`config.mk`:
```
export PLATFORM = asap7
export DESIGN_NAME = uart_tx_flat
export DESIGN_NICKNAME = d
export VERILOG_FILES = /design/src/rtl/uart_pkg.sv /design/src/rtl/uart_tx_if.sv /design/src/rtl/uart_tx_parity_calc.sv /design/src/rtl/uart_tx.sv /design/src/flat_wrapper.sv
export SDC_FILE = /design/constraint.sdc
export NUM_CORES = 1
export LEC_CHECK = 0
export BUFFER_PORTS_ARGS = -buffer_cell BUFx2_ASAP7_75t_R
export CORE_ASPECT_RATIO = 1.5
export CORE_MARGIN = 3
export CORE_UTILIZATION = 37
export CORNER = WC
export DETAILED_ROUTE_END_ITERATION = 7
export HOLD_SLACK_MARGIN = 2.0
export PLACE_DENSITY_LB_ADDON = 0.3
export SLEW_MARGIN = 15
export SYNTH_ARGS = -nofsm -noshare
export SYNTH_HDL_FRONTEND = slang
export SYNTH_SLANG_ARGS = --single-unit
```
`constraint.sdc`:
```
# times in ps, capacitances in fF
create_clock -name clk -period 855 [get_ports clk]
set_clock_uncertainty 5 [all_clocks]
set_input_delay 0 -clock clk [delete_from_list [all_inputs] [get_ports clk]]
set_output_delay 0 -clock clk [all_outputs]
set_load 1 [all_outputs]
```
`src/rtl/uart_pkg.sv`:
```
// Shared UART definitions: FSM state encoding, parity type codes, default width.
// Latency: none (types, constants and a pure helper function only).
// Backpressure: not applicable.
package uart_pkg;

    // Payload bits per frame unless a parent overrides DATA_WIDTH.
    localparam int DATA_WIDTH_DEF = 8;

    // Parity type codes as they appear on PAR_TYP.
    localparam logic PAR_EVEN = 1'b0;
    localparam logic PAR_ODD  = 1'b1;

    // Frame sequencer states; the RX side walks the same sequence.
    typedef enum logic [2:0] {
        IDLE   = 3'd0,
        START  = 3'd1,
        DATA   = 3'd2,
        PARITY = 3'd3,
        STOP   = 3'd4
    } uart_state_e;

    // Terminal value of the 6-bit edge counter for a given Prescale.
    // A Prescale of 0 is treated as 1 clk per bit, so the counter never
    // has to reach 63 and wrap through zero.
    function automatic logic [5:0] last_edge_of(input logic [5:0] presc);
        return (presc == 6'd0) ? 6'd0 : presc - 6'd1;
    endfunction

endpackage

```
`src/rtl/uart_tx_if.sv`:
```
// Parallel request side of the UART transmitter plus its serial/status outputs.
// Latency: none (wiring only).
// Backpressure: busy=1 means a request on Data_Valid is dropped, not queued.
interface uart_tx_if #(
    parameter int DATA_WIDTH = uart_pkg::DATA_WIDTH_DEF
) ();

    logic [DATA_WIDTH-1:0] P_DATA;
    logic                  Data_Valid;
    logic                  PAR_EN;
    logic                  PAR_TYP;
    logic [5:0]            Prescale;
    logic                  TX_OUT;
    logic                  busy;

    // Requester: drives the payload and frame options, watches line/busy.
    modport master (
        output P_DATA,
        output Data_Valid,
        output PAR_EN,
        output PAR_TYP,
        output Prescale,
        input  TX_OUT,
        input  busy
    );

    // Transmitter: consumes the request, drives the line and busy.
    modport slave (
        input  P_DATA,
        input  Data_Valid,
        input  PAR_EN,
        input  PAR_TYP,
        input  Prescale,
        output TX_OUT,
        output busy
    );

endinterface

```
`src/rtl/uart_tx_parity_calc.sv`:
```
// Parity bit for the latched payload: plain XOR for even, inverted for odd.
// Latency: combinational, 0 clk.
// Backpressure: none; output follows inputs continuously.
module parity_calc import uart_pkg::*; #(
    parameter int DATA_WIDTH = DATA_WIDTH_DEF
) (
    input  logic [DATA_WIDTH-1:0] data,
    input  logic                  par_typ,
    output logic                  parity
);

    // Even parity makes the total count of ones even, odd makes it odd.
    always_comb begin
        parity = ^data;
        case (par_typ)
            PAR_EVEN: parity = ^data;
            PAR_ODD:  parity = ~(^data);
            default:  parity = ^data;
        endcase
    end

endmodule

```
`src/rtl/uart_tx.sv`:
```
// UART transmitter: start bit, DATA_WIDTH bits LSB first, optional parity, stop bit.
// Latency: TX_OUT falls and busy rises 1 clk after the accepting edge.
// Backpressure: requests while busy=1 are dropped; next accept is the first IDLE clk.
module uart_tx import uart_pkg::*; #(
    parameter int DATA_WIDTH = DATA_WIDTH_DEF
) (
    input  logic     clk,
    input  logic     rst,
    uart_tx_if.slave bus
);

    localparam int BCW = (DATA_WIDTH > 1) ? $clog2(DATA_WIDTH) : 1;
    localparam logic [BCW-1:0] LAST_BIT = BCW'(DATA_WIDTH - 1);

    uart_state_e           state;
    uart_state_e           state_nxt;

    // Per-bit timing and position within the payload.
    logic [5:0]            edge_cnt;
    logic [5:0]            edge_cnt_nxt;
    logic [BCW-1:0]        bit_cnt;
    logic [BCW-1:0]        bit_cnt_nxt;

    // Frame parameters captured at accept; inputs are free to move afterwards.
    logic [DATA_WIDTH-1:0] data_q;
    logic [DATA_WIDTH-1:0] data_nxt;
    logic                  par_en_q;
    logic                  par_en_nxt;
    logic                  par_typ_q;
    logic                  par_typ_nxt;
    logic [5:0]            presc_q;
    logic [5:0]            presc_nxt;

    // Registered outputs; their next values are derived from the next state
    // so the line changes on the same edge as the state.
    logic                  tx_out_q;
    logic                  tx_nxt;
    logic                  busy_q;
    logic                  busy_nxt;

    logic                  bit_done;
    logic                  parity_bit;

    assign bit_done = (edge_cnt == last_edge_of(presc_q));

    parity_calc #(
        .DATA_WIDTH (DATA_WIDTH)
    ) u_parity_calc (
        .data    (data_q),
        .par_typ (par_typ_q),
        .parity  (parity_bit)
    );

    // State register; reset aborts any frame in flight.
    always_ff @(posedge clk or negedge rst) begin
        if (!rst) begin
            state <= IDLE;
        end else begin
            state <= state_nxt;
        end
    end

    // Counters, latched frame parameters and registered line outputs.
    always_ff @(posedge clk or negedge rst) begin
        if (!rst) begin
            edge_cnt  <= '0;
            bit_cnt   <= '0;
            data_q    <= '0;
            par_en_q  <= 1'b0;
            par_typ_q <= 1'b0;
            presc_q   <= '0;
            tx_out_q  <= 1'b1;
            busy_q    <= 1'b0;
        end else begin
            edge_cnt  <= edge_cnt_nxt;
            bit_cnt   <= bit_cnt_nxt;
            data_q    <= data_nxt;
            par_en_q  <= par_en_nxt;
            par_typ_q <= par_typ_nxt;
            presc_q   <= presc_nxt;
            tx_out_q  <= tx_nxt;
            busy_q    <= busy_nxt;
        end
    end

    // Next state, counter advance, parameter capture and next line value.
    always_comb begin
        state_nxt    = state;
        edge_cnt_nxt = edge_cnt;
        bit_cnt_nxt  = bit_cnt;
        data_nxt     = data_q;
        par_en_nxt   = par_en_q;
        par_typ_nxt  = par_typ_q;
        presc_nxt    = presc_q;
        tx_nxt       = 1'b1;
        busy_nxt     = 1'b0;

        // Every non-idle state spends exactly one bit period per bit.
        if (state != IDLE) begin
            edge_cnt_nxt = bit_done ? 6'd0 : edge_cnt + 6'd1;
        end

        case (state)
            IDLE: begin
                edge_cnt_nxt = 6'd0;
                bit_cnt_nxt  = '0;
                if (bus.Data_Valid) begin
                    data_nxt    = bus.P_DATA;
                    par_en_nxt  = bus.PAR_EN;
                    par_typ_nxt = bus.PAR_TYP;
                    presc_nxt   = bus.Prescale;
                    state_nxt   = START;
                end
            end
            START: begin
                if (bit_done) begin
                    bit_cnt_nxt = '0;
                    state_nxt   = DATA;
                end
            end
            DATA: begin
                if (bit_done) begin
                    if (bit_cnt == LAST_BIT) begin
                        state_nxt = par_en_q ? PARITY : STOP;
                    end else begin
                        bit_cnt_nxt = bit_cnt + BCW'(1);
                    end
                end
            end
            PARITY: begin
                if (bit_done) begin
                    state_nxt = STOP;
                end
            end
            STOP: begin
                if (bit_done) begin
                    state_nxt = IDLE;
                end
            end
            default: begin
                state_nxt = IDLE;
            end
        endcase

        // Line level for the state being entered; data_q is already valid
        // by the time DATA is entered because START lasts at least 1 clk.
        case (state_nxt)
            START:   tx_nxt = 1'b0;
            DATA:    tx_nxt = data_q[bit_cnt_nxt];
            PARITY:  tx_nxt = parity_bit;
            default: tx_nxt = 1'b1;
        endcase

        busy_nxt = (state_nxt != IDLE);
    end

    assign bus.TX_OUT = tx_out_q;
    assign bus.busy   = busy_q;

endmodule

```
`src/flat_wrapper.sv`:
```
// flat-port wrapper written by rule: the top's interface ports become plain ports
module uart_tx_flat import uart_pkg::*;
#(
    parameter int DATA_WIDTH = DATA_WIDTH_DEF
)
  (clk, rst, bus_P_DATA, bus_Data_Valid, bus_PAR_EN, bus_PAR_TYP, bus_Prescale, bus_TX_OUT, bus_busy);
  uart_tx_if #(.DATA_WIDTH(DATA_WIDTH)) bus_i ();
  input  logic clk;
  input  logic rst;
  input wire logic [$bits(bus_i.P_DATA)-1:0] bus_P_DATA;
  input wire logic [$bits(bus_i.Data_Valid)-1:0] bus_Data_Valid;
  input wire logic [$bits(bus_i.PAR_EN)-1:0] bus_PAR_EN;
  input wire logic [$bits(bus_i.PAR_TYP)-1:0] bus_PAR_TYP;
  input wire logic [$bits(bus_i.Prescale)-1:0] bus_Prescale;
  output wire logic [$bits(bus_i.TX_OUT)-1:0] bus_TX_OUT;
  output wire logic [$bits(bus_i.busy)-1:0] bus_busy;
  assign bus_i.P_DATA = bus_P_DATA;
  assign bus_i.Data_Valid = bus_Data_Valid;
  assign bus_i.PAR_EN = bus_PAR_EN;
  assign bus_i.PAR_TYP = bus_PAR_TYP;
  assign bus_i.Prescale = bus_Prescale;
  assign bus_TX_OUT = bus_i.TX_OUT;
  assign bus_busy = bus_i.busy;
  uart_tx #(.DATA_WIDTH(DATA_WIDTH)) u_core (.clk(clk), .rst(rst), .bus(bus_i));
endmodule
```
## Word-level counts from Yosys, hierarchy flattened

Cells that the tools add are included.
Widths: inputs -> output; s select.

- Output and inout bits: 2
- Bits in latches: 0
- Bits in read-only memories: 0
- Bits in writable memories: 0
- Flip-flop bits (word level): 30
- Bits of input ports: 19
- Memories: 0
- Logic and storage cells: 51

- Shifts and indexed selects: 0
- $mul: 0
- Divide/modulo/power cells: 0
- $add $sub $neg: 3
- Order comparisons: 1
- Multiplexer cells: 20
- Eq/ne operators: 9
- Bitwise logic cells: 2
- Reduce and logical (&&, ||, !) cells: 7

Operators with widths:

| kind | count |
|---|---|
| $mux 3 | 10 |
| $mux 6 | 4 |
| $pmux 3 s5 | 1 |
| $eq 3x2->1 const B | 4 |
| $pmux 3 s3 | 1 |
| $reduce_xor 8->1 | 1 |
| $add 6x1->6 const B | 1 |
| $eq 3x1->1 const B | 2 |
| $eq 3x3->1 const B | 2 |
| $eq 6x6->1 | 1 |
| $logic_not 6->1 | 1 |
| $reduce_bool 3->1 | 2 |
| $sub 6x1->6 const B | 1 |
| $lt 3x4->1 const B | 1 |
| $add 3x1->3 const B | 1 |
| $bmux 1 s3 | 1 |
| $logic_not 3->1 | 1 |
| $pmux 1 s3 | 1 |
| $not 1->1 | 2 |
| $pmux 1 s2 | 1 |
| $reduce_and 2->1 | 1 |
| $reduce_bool 2->1 | 1 |
| $mux 1 | 1 |

## Logic depth before layout (Yosys ltp)

Gate-level depths: netlist of the first run.

- Word-level depth: 8
- Depth in mapped cells: 13
- Depth with buffers taken out: 10

## Hierarchy

Synthesis of the first run repeated with hierarchy kept, for this count alone.

- Cell total of the unflattened synthesis: 216
- Area, all modules: 29.364 um2

By module, submodules not included:

| module | times used | area an instance (um2) | cells an instance | sequential area each (um2) |
|---|---|---|---|---|
| uart_tx | 1 | 28.037 | 208 | 11.372 |
| parity_calc | 1 | 1.327 | 8 | 0.000 |

## Worst setup path before layout of the first run

Ideal clock, no wire load.

- Path type: register to register
- Start: reg u_core.presc_q[3]
- End: reg u_core.tx_out_q (netlist: u_core.bus.TX_OUT)
- Required time: 839.4 ps
- Buffers on the path: 1
- Data arrival time: 673.4 ps
- Stages on the path, launching flop included: 11
- Setup slack: 166.0 ps
- Setup time: 10.6 ps
- Cells stage by stage: DFFASRHQNx1 AND4x2 OA211x2 OR4x1 OR3x2 OR3x1 NAND3x1 AOI211x1 OR5x1 OA211x2 BUFx6f

- Longest elaborated chain between the ends: 8
- Elaborated cells on any way between the ends: 18
- Classes of those cells: add/sub (1); eq/ne (4); mux (12); reduce/logical (1)

RTL lines:

| what | RTL line | text |
|---|---|---|
| from (decl) | uart_tx.sv:31 | `logic [5:0] presc_q;` |
| from (signal assigned) | uart_tx.sv:80 | `presc_q <= presc_nxt;` |
| $sub 6x1->6 / $logic_not 6->1 (equally long branches) | uart_pkg.sv:26 | `return (presc == 6'd0) ? 6'd0 : presc - 6'd1;` |
| $mux 6 (*) | uart_pkg.sv:26 |  |
| $eq 6x6->1 (*) | uart_tx.sv:44 | `assign bit_done = (edge_cnt == last_edge_of(presc_q));` |
| $mux 3 (on tied branches) | uart_tx.sv:122, uart_tx.sv:116 |  |
| $pmux 3 s3 | uart_tx.sv:103 | `case (state)` |
| $bmux 1 s3 | uart_tx.sv:149 | `DATA: tx_nxt = data_q[bit_cnt_nxt];` |
| $mux 1 (not written as such) | uart_tx.sv:149 |  |
| $pmux 1 s3 (*) | uart_tx.sv:147 | `case (state_nxt)` |
| net u_core.tx_nxt | uart_tx.sv:37 | `logic tx_nxt;` |
| to (signal assigned) | uart_tx.sv:81 | `tx_out_q <= tx_nxt;` |
| to (decl) | uart_tx.sv:36 | `logic tx_out_q;` |

Mark *: on every way through the listed nets, which the timed path passes. The rest lies on a longest branch. The select of a mux whose other input is x is not followed.
A chain may end at the register's enable or synchronous reset.

## Worst setup path after layout of the first run

- Start: reg u_core.presc_q[0]
- End: reg u_core.tx_out_q (netlist: u_core.bus.TX_OUT)

- Longest elaborated chain between the ends: 8
- Elaborated cells on any way between the ends: 18
- Classes of those cells: add/sub (1); eq/ne (4); mux (12); reduce/logical (1)

RTL lines:

| what | RTL line |
|---|---|
| $sub 6x1->6 / $logic_not 6->1 (equally long branches) | uart_pkg.sv:26 |
| $mux 6 (*) | uart_pkg.sv:26 |
| $eq 6x6->1 (*) | uart_tx.sv:44 |
| $mux 3 (on tied branches) | uart_tx.sv:122, uart_tx.sv:116 |
| $pmux 3 s3 | uart_tx.sv:103 |
| $bmux 1 s3 | uart_tx.sv:149 |
| $mux 1 (not written as such) | uart_tx.sv:149 |
| $pmux 1 s3 (*) | uart_tx.sv:147 |

Every way passes the cells marked *; elsewhere a longest branch is shown, timed or not. The select of a mux whose other input is x is not followed.

==> results of run 1 <==
## final cells by class
class                           instances  area share [%]
Clock buffer                            7            1.40
Inverter                               25            2.99
Multi-Input combinational cell        133            39.9
Sequential cell                        30            31.1
Tap cell                               76            6.06
Tie cell                               30            3.59
Timing Repair Buffer                   75            15.0
## metal layers
layer	GRT usage, %	wire [um]	up-vias
M1	-	-	848
M2	5.21	177	1105
M3	6.30	274	54
M4	1.97	54	15
M5	1.39	25	0
M6	0	0	0
M7	0	0	-
## state kept, by name (all words and copies together) (netlist names)
register           cells
u_core.par_typ_q       1
u_core.presc_q         6
u_core.state           3
u_core.par_en_q        1
u_core.bus.TX_OUT      1
u_core.bit_cnt         3
u_core.edge_cnt        6
u_core.bus.busy        1
u_core.data_q          8
## cells in the mapped netlist, types with 2 or more instances
| cell type | n | share of area [%] |
|---|---|---|
| OA211x2 | 6 | 2.5 |
| AND3x1 | 5 | 1.5 |
| OR5x1 | 2 | 0.82 |
| OA21x2 | 5 | 1.8 |
| AO221x1 | 2 | 1.0 |
| XOR2x2 | 6 | 3.4 |
| BUFx2 | 8 | 2.0 |
| DFFASRHQNx1 | 30 | 40 |
| OR3x1 | 10 | 3.1 |
| AND2x2 | 5 | 1.5 |
| OR2x2 | 3 | 0.92 |
| OAI21x1 | 5 | 2.0 |
| INVx1 | 25 | 3.8 |
| BUFx6f | 5 | 2.6 |
| AOI211x1 | 2 | 1.2 |
| OR4x1 | 5 | 1.8 |
| NOR2x1 | 18 | 5.5 |
| NOR3x1 | 3 | 1.7 |
| AND4x1 | 7 | 2.5 |
| XNOR2x2 | 7 | 3.9 |
| NAND3x1 | 3 | 1.7 |
| NAND2x1 | 9 | 2.8 |
| AO21x1 | 18 | 5.5 |
| AOI21x1 | 4 | 1.6 |
## repair_timing
item | CTS | global route
hold endpoints to repair | 47 | 0
setup buffers | 0 | 0
resized for setup | 0 | 0
endpoints found under the setup margin | 0 | 0
hold buffers | 54 | 0
## report_power, final
| part | switching, uW | internal, uW |
|---|---|---|
| combinational | 51.2 | 75.2 |
| clock | 10.0 | 6.41 |
| sequential | 19.7 | 49.3 |
| total | 81.0 | 131 |
## per-stage QoR
step	utilization (%)	total power [uW]
global route	50.0	222
global placement	43.9	186
CTS	50.0	213
floorplan	-	185
finish	50.0	212
detailed placement	43.9	186
## worst reg2reg max path, delay by kind of cell (launching register included)
family          cells  stage delay, ps
compound gates      3             153
flops               1             134
simple gates        6             403
## cell families after synthesis
kind of cell | after synthesis
xor+xnor | 13
other cells | 1
simple gates | 75
buf+inv | 39
compound gates | 45
flops | 30
## worst paths after layout
check | cells past startpoint | end | startpoint | slack, ps
worst max-delay path | 9 | u_core.bus.TX_OUT$_DFF_PN1_ | u_core.presc_q[0]$_DFFE_PN0P_ | 154
worst min-delay path | 6 | u_core.bus.TX_OUT$_DFF_PN1_ | rst | 12
worst max register to register | 9 | u_core.bus.TX_OUT$_DFF_PN1_ | u_core.presc_q[0]$_DFFE_PN0P_ | 154
worst min register to register | 2 | u_core.edge_cnt[3]$_DFF_PN0_ | u_core.edge_cnt[3]$_DFF_PN0_ | 110
max in group asynchronous | 6 | u_core.state[0]$_DFF_PN0_ | rst | 723
min in group clk | 6 | u_core.data_q[0]$_DFFE_PN0P_ | bus_P_DATA[0] | 15
==> out/results.txt, run 1 <==
Final setup violation count - 0
HPWL after DPL - 385 um
Worst-path cell chain - AND4x2 > OA211x2 > OR4x1 > OR3x2 > OR3x1 > NAND3x1 > AOI211x1 > OR5x1 > OA211x2
Avg WL per Cell - 1.41 um
Routability cong. - 0.479
Register area share after synthesis - 39.9%
Worst path buffer plus inverter count - 0
ANT cells - 0
Tmin final - 701 ps
Fraction of layout cells with a size suffix above 1 - 40.7%
Slew headroom - 33.0%
Fillers - 390
Max Root-Sink Buffers - 2
Area after DPL - 32.1 um^2
Ys async rst share - 100%
Multi-input logic area - 14.6 um^2
Setup TNS - 0 ps
Crit-path slowest cell - DFFASRHQNx1
Family with the most delay on the worst path - simple AND/OR/NAND/NOR gates
Post-route ant nets - 0
Syn Inst Count - 203
Routed vias/inst - 5.38
Mean Syn Cell Area - 0.140 um^2
Max-cap check violation count - 0
Placed cell count - 315
DRT iter0 DRCs - 37
Compound-cell area share of the yosys netlist - 18.1%
Netlist cell types - 34
Die ar. - 221 um^2
Final period utilization - 82.0%
Yosys warns - 1
Final Hold Vio Count - 0
Cell Area, Synth - 28.5 um^2
Pin slew with the least headroom to its limit - 214 ps
Slew Viols, Final - 0
Register area - 11.4 um^2
Pin count of the biggest net entering global routing - 33
Pre-CTS setup slack - 162 ps
Crit path arrival time - 764 ps
Worst path required time - 918 ps
Power density over the cells - 5800 nW/um^2
Simple logic cell fraction of the synthesized area - 25.8%
H-tree depth - 2
Hold Slack - 12.0 ps
Max Clk Rate - 1430 MHz
Routed via count - 2022
Kind of critical path - reg2reg
Fraction of the mapped netlist area in adder cells - 0%
Clock Sink Count - 30
FP Rows - 38
Non-Filler Instances - 376
Port Buffers - 20
Residual DRC - 0
Setup WS post-layout - 154 ps
Die Span X - 13.2 um
Post-Layout Inst Area - 36.6 um^2
Unrepaired setup endpoints after global routing - false
Fin nets - 319
Ys flop type - DFFASRHQNx1
Most frequent cells in the layout - 82 x BUFx2, 30 x DFFASRHQNx1, 30 x TIEHIx1
Die H - 16.7 um
Worst setup EP type - flop
# IOs - 21
GRT overflow - 0
Post-Route WL - 531 um
Worst-path clk slew - 41 ps
XOR/XNOR Fraction of Synth Area - 7.31%
Vias in the first global route - 1976
Worst min-delay path class - in2async
Leak - 0.325 uW
CP most frequent cell - OA211x2
GR Util All Layers - 3.04%
Commonest non-fill, non-tap cell in the layout - BUFx2
Router iterations before antenna repair - 4
Worst Path Max Fanout - 7
Skew-Pair Late Insertion Delay - 75 ps
Core area - 73.1 um^2
CTS Buf Count - 5
First-pass GRT wire length - 898 um
CP peak stage delay - 134 ps
Startpoint types - flop
CTS tree - done
Largest family of logic cells by synthesized area - simple AND/OR/NAND/NOR gates
Status - complete, no violations
Synthesized flop and latch total - 30
Initial Util - 39.0%
Area Overhead vs Synth - 28.3%
VDD IR max - 1230 uV
Clk root buf - BUFx2
Note: power is estimated with default switching activity, not from simulation.
==> run 2, diff against run 1 <==
==> constraint.sdc (replaced) <==
# times in ps, capacitances in fF
create_clock -name clk -period 695 [get_ports clk]
set_clock_uncertainty 5 [all_clocks]
set_input_delay 0 -clock clk [delete_from_list [all_inputs] [get_ports clk]]
set_output_delay 0 -clock clk [all_outputs]
set_load 1 [all_outputs]
==> out/results.txt, run 2 (synthesized netlist as in run 1, its figures left out) <==
Status - complete, no violations
Die ar. - 221 um^2
M2 WL - 179 um
Fraction of layout cells with a size suffix above 1 - 42.4%
Routed vias/inst - 5.32
CTS resizes - 0
Startpoint types - flop
Worst min-delay path class - in2async
Crit path arrival time - 736 ps
Pin count of the biggest net entering global routing - 33
Final Total Pwr - 267 uW
CTS Buf Count - 5
# IOs - 21
Initial Util - 39.0%
M3 wire length - 288 um
Avg WL per Cell - 1.41 um
Final Hold Vio Count - 0
Worst-path clk slew - 40 ps
VDD IR max - 1660 uV
Core area - 73.1 um^2
Router iterations before antenna repair - 4
Area Overhead vs Synth - 30.6%
Slew Viols, Final - 0
Worst path required time - 759 ps
Commonest non-fill, non-tap cell in the layout - BUFx2
Reg with most FFs - u_core.data_q
Power density over the cells - 7160 nW/um^2
Util after Layout - 50.9%
Register area - 11.4 um^2
Critical path launch point - u_core.presc_q[2]$_DFFE_PN0P_
Die H - 16.7 um
Worst Path Max Fanout - 7
R2R Setup Slk - 23 ps
Slew headroom - 34.1%
Max-cap check violation count - 0
Final setup violation count - 0
DRT iter0 DRCs - 42
H-tree depth - 2
Pin slew with the least headroom to its limit - 211 ps
FP Rows - 38
First-pass GRT wire length - 919 um
Routed via count - 2050
R2R Path End - u_core.bus.TX_OUT$_DFF_PN1_
Residual DRC - 0
Most frequent cells in the layout - 91 x BUFx2, 30 x DFFASRHQNx1, 30 x TIEHIx1
Worst setup EP type - flop
WL M4 - 58 um
Multi-input logic area - 14.6 um^2
Post-route ant nets - 0
Reg2reg start - u_core.presc_q[2]$_DFFE_PN0P_
Fillers - 391
HPWL after DPL - 401 um
Post-Route WL - 542 um
Unrepaired setup endpoints after global routing - false
ANT cells - 0
Final period utilization - 96.7%
Max Root-Sink Buffers - 2
Clock Sink Count - 30
Crit path capture - u_core.bus.TX_OUT$_DFF_PN1_
Fin nets - 328
Vias in the first global route - 2006
CTS tree - done
Max FFs per register - 8
Cells on worst reg2reg path - 9
Kind of critical path - reg2reg
GRT overflow - 0
Setup TNS - 0 ps
Clk root buf - BUFx2
Tmin final - 672 ps
Port Buffers - 20
Skew-Pair Late Insertion Delay - 74 ps
Die Span X - 13.2 um
Leak - 0.337 uW
Routability cong. - 0.475
GR Util All Layers - 3.14%
Largest regs - u_core.data_q: 8 flops, u_core.edge_cnt: 6 flops, u_core.presc_q: 6 flops
Max Clk Rate - 1490 MHz
-- run 2: cell types whose count changed in the layout (fill, tap and decap cells not counted), sizes merged --
cell  before  now
BUF       82   91
-- run 2: worst min path at each step --
stage,cells after the start,to,startpoint
2_1_floorplan,0,u_core.bus.TX_OUT$_DFF_PN1_,rst
3_3_place_gp,2,u_core.presc_q[1]$_DFFE_PN0P_,bus_Prescale[1]
3_5_place_dp,2,u_core.presc_q[1]$_DFFE_PN0P_,bus_Prescale[1]
4_1_cts,6,u_core.bus.TX_OUT$_DFF_PN1_,rst
5_1_grt,6,u_core.bus.TX_OUT$_DFF_PN1_,rst
6_report,6,u_core.bus.TX_OUT$_DFF_PN1_,rst
-- run 2: per-stage QoR --
stage / std cells / worst slack [ps] / hold slack (ps) / instance area, um^2
finish: 385 / 23.0 / 9.71 / 37.2
global route: 385 / 5.97 / 6.11 / 37.2
CTS: 385 / 23.0 / 5.50 / 37.2
detailed placement: 324 / 28.9 / 31.6 / 32.8
global placement: 324 / 38.1 / 31.1 / 32.8
floorplan: 232 / 6.04 / -47.8 / 29.8
-- run 2: routing by layer --
layer,track usage (%),vias to the layer above
M7,0,-
M6,0,0
M5,1.10,2
M4,1.97,19
M3,6.91,66
M2,5.26,1097
M1,-,866
-- run 2: power by group --
group	internal (uW)	total (uW)	switching [uW]
Combinational	96.9	165	68.1
Clock	7.89	20.1	12.2
Sequential	60.7	81.2	20.5
-- run 2: timing repair --
| item | CTS | global route |
|---|---|---|
| hold endpoints to repair | 47 | 0 |
| setup buffers | 0 | 0 |
| hold buffers | 54 | 0 |
-- run 2: worst max-delay path, cell delays in order, from the launching register on --
cell and delay (ps):
DFFASRHQNx1 116, AND4x2 51, OA211x2 57, OR4x1 67, OR3x2 73, OR3x1 71
NAND3x1 56, AOI211x1 40, OR5x1 73, OA211x2 55
-- run 2: layout make-up --
class / count / area share [%]
tie: 30 / 3.53
timing repair buffer: 84 / 16.5
sequential: 30 / 30.6
tap: 76 / 5.95
clock buffer: 7 / 1.37
multi-input combinational: 133 / 39.2
inverter: 25 / 2.94
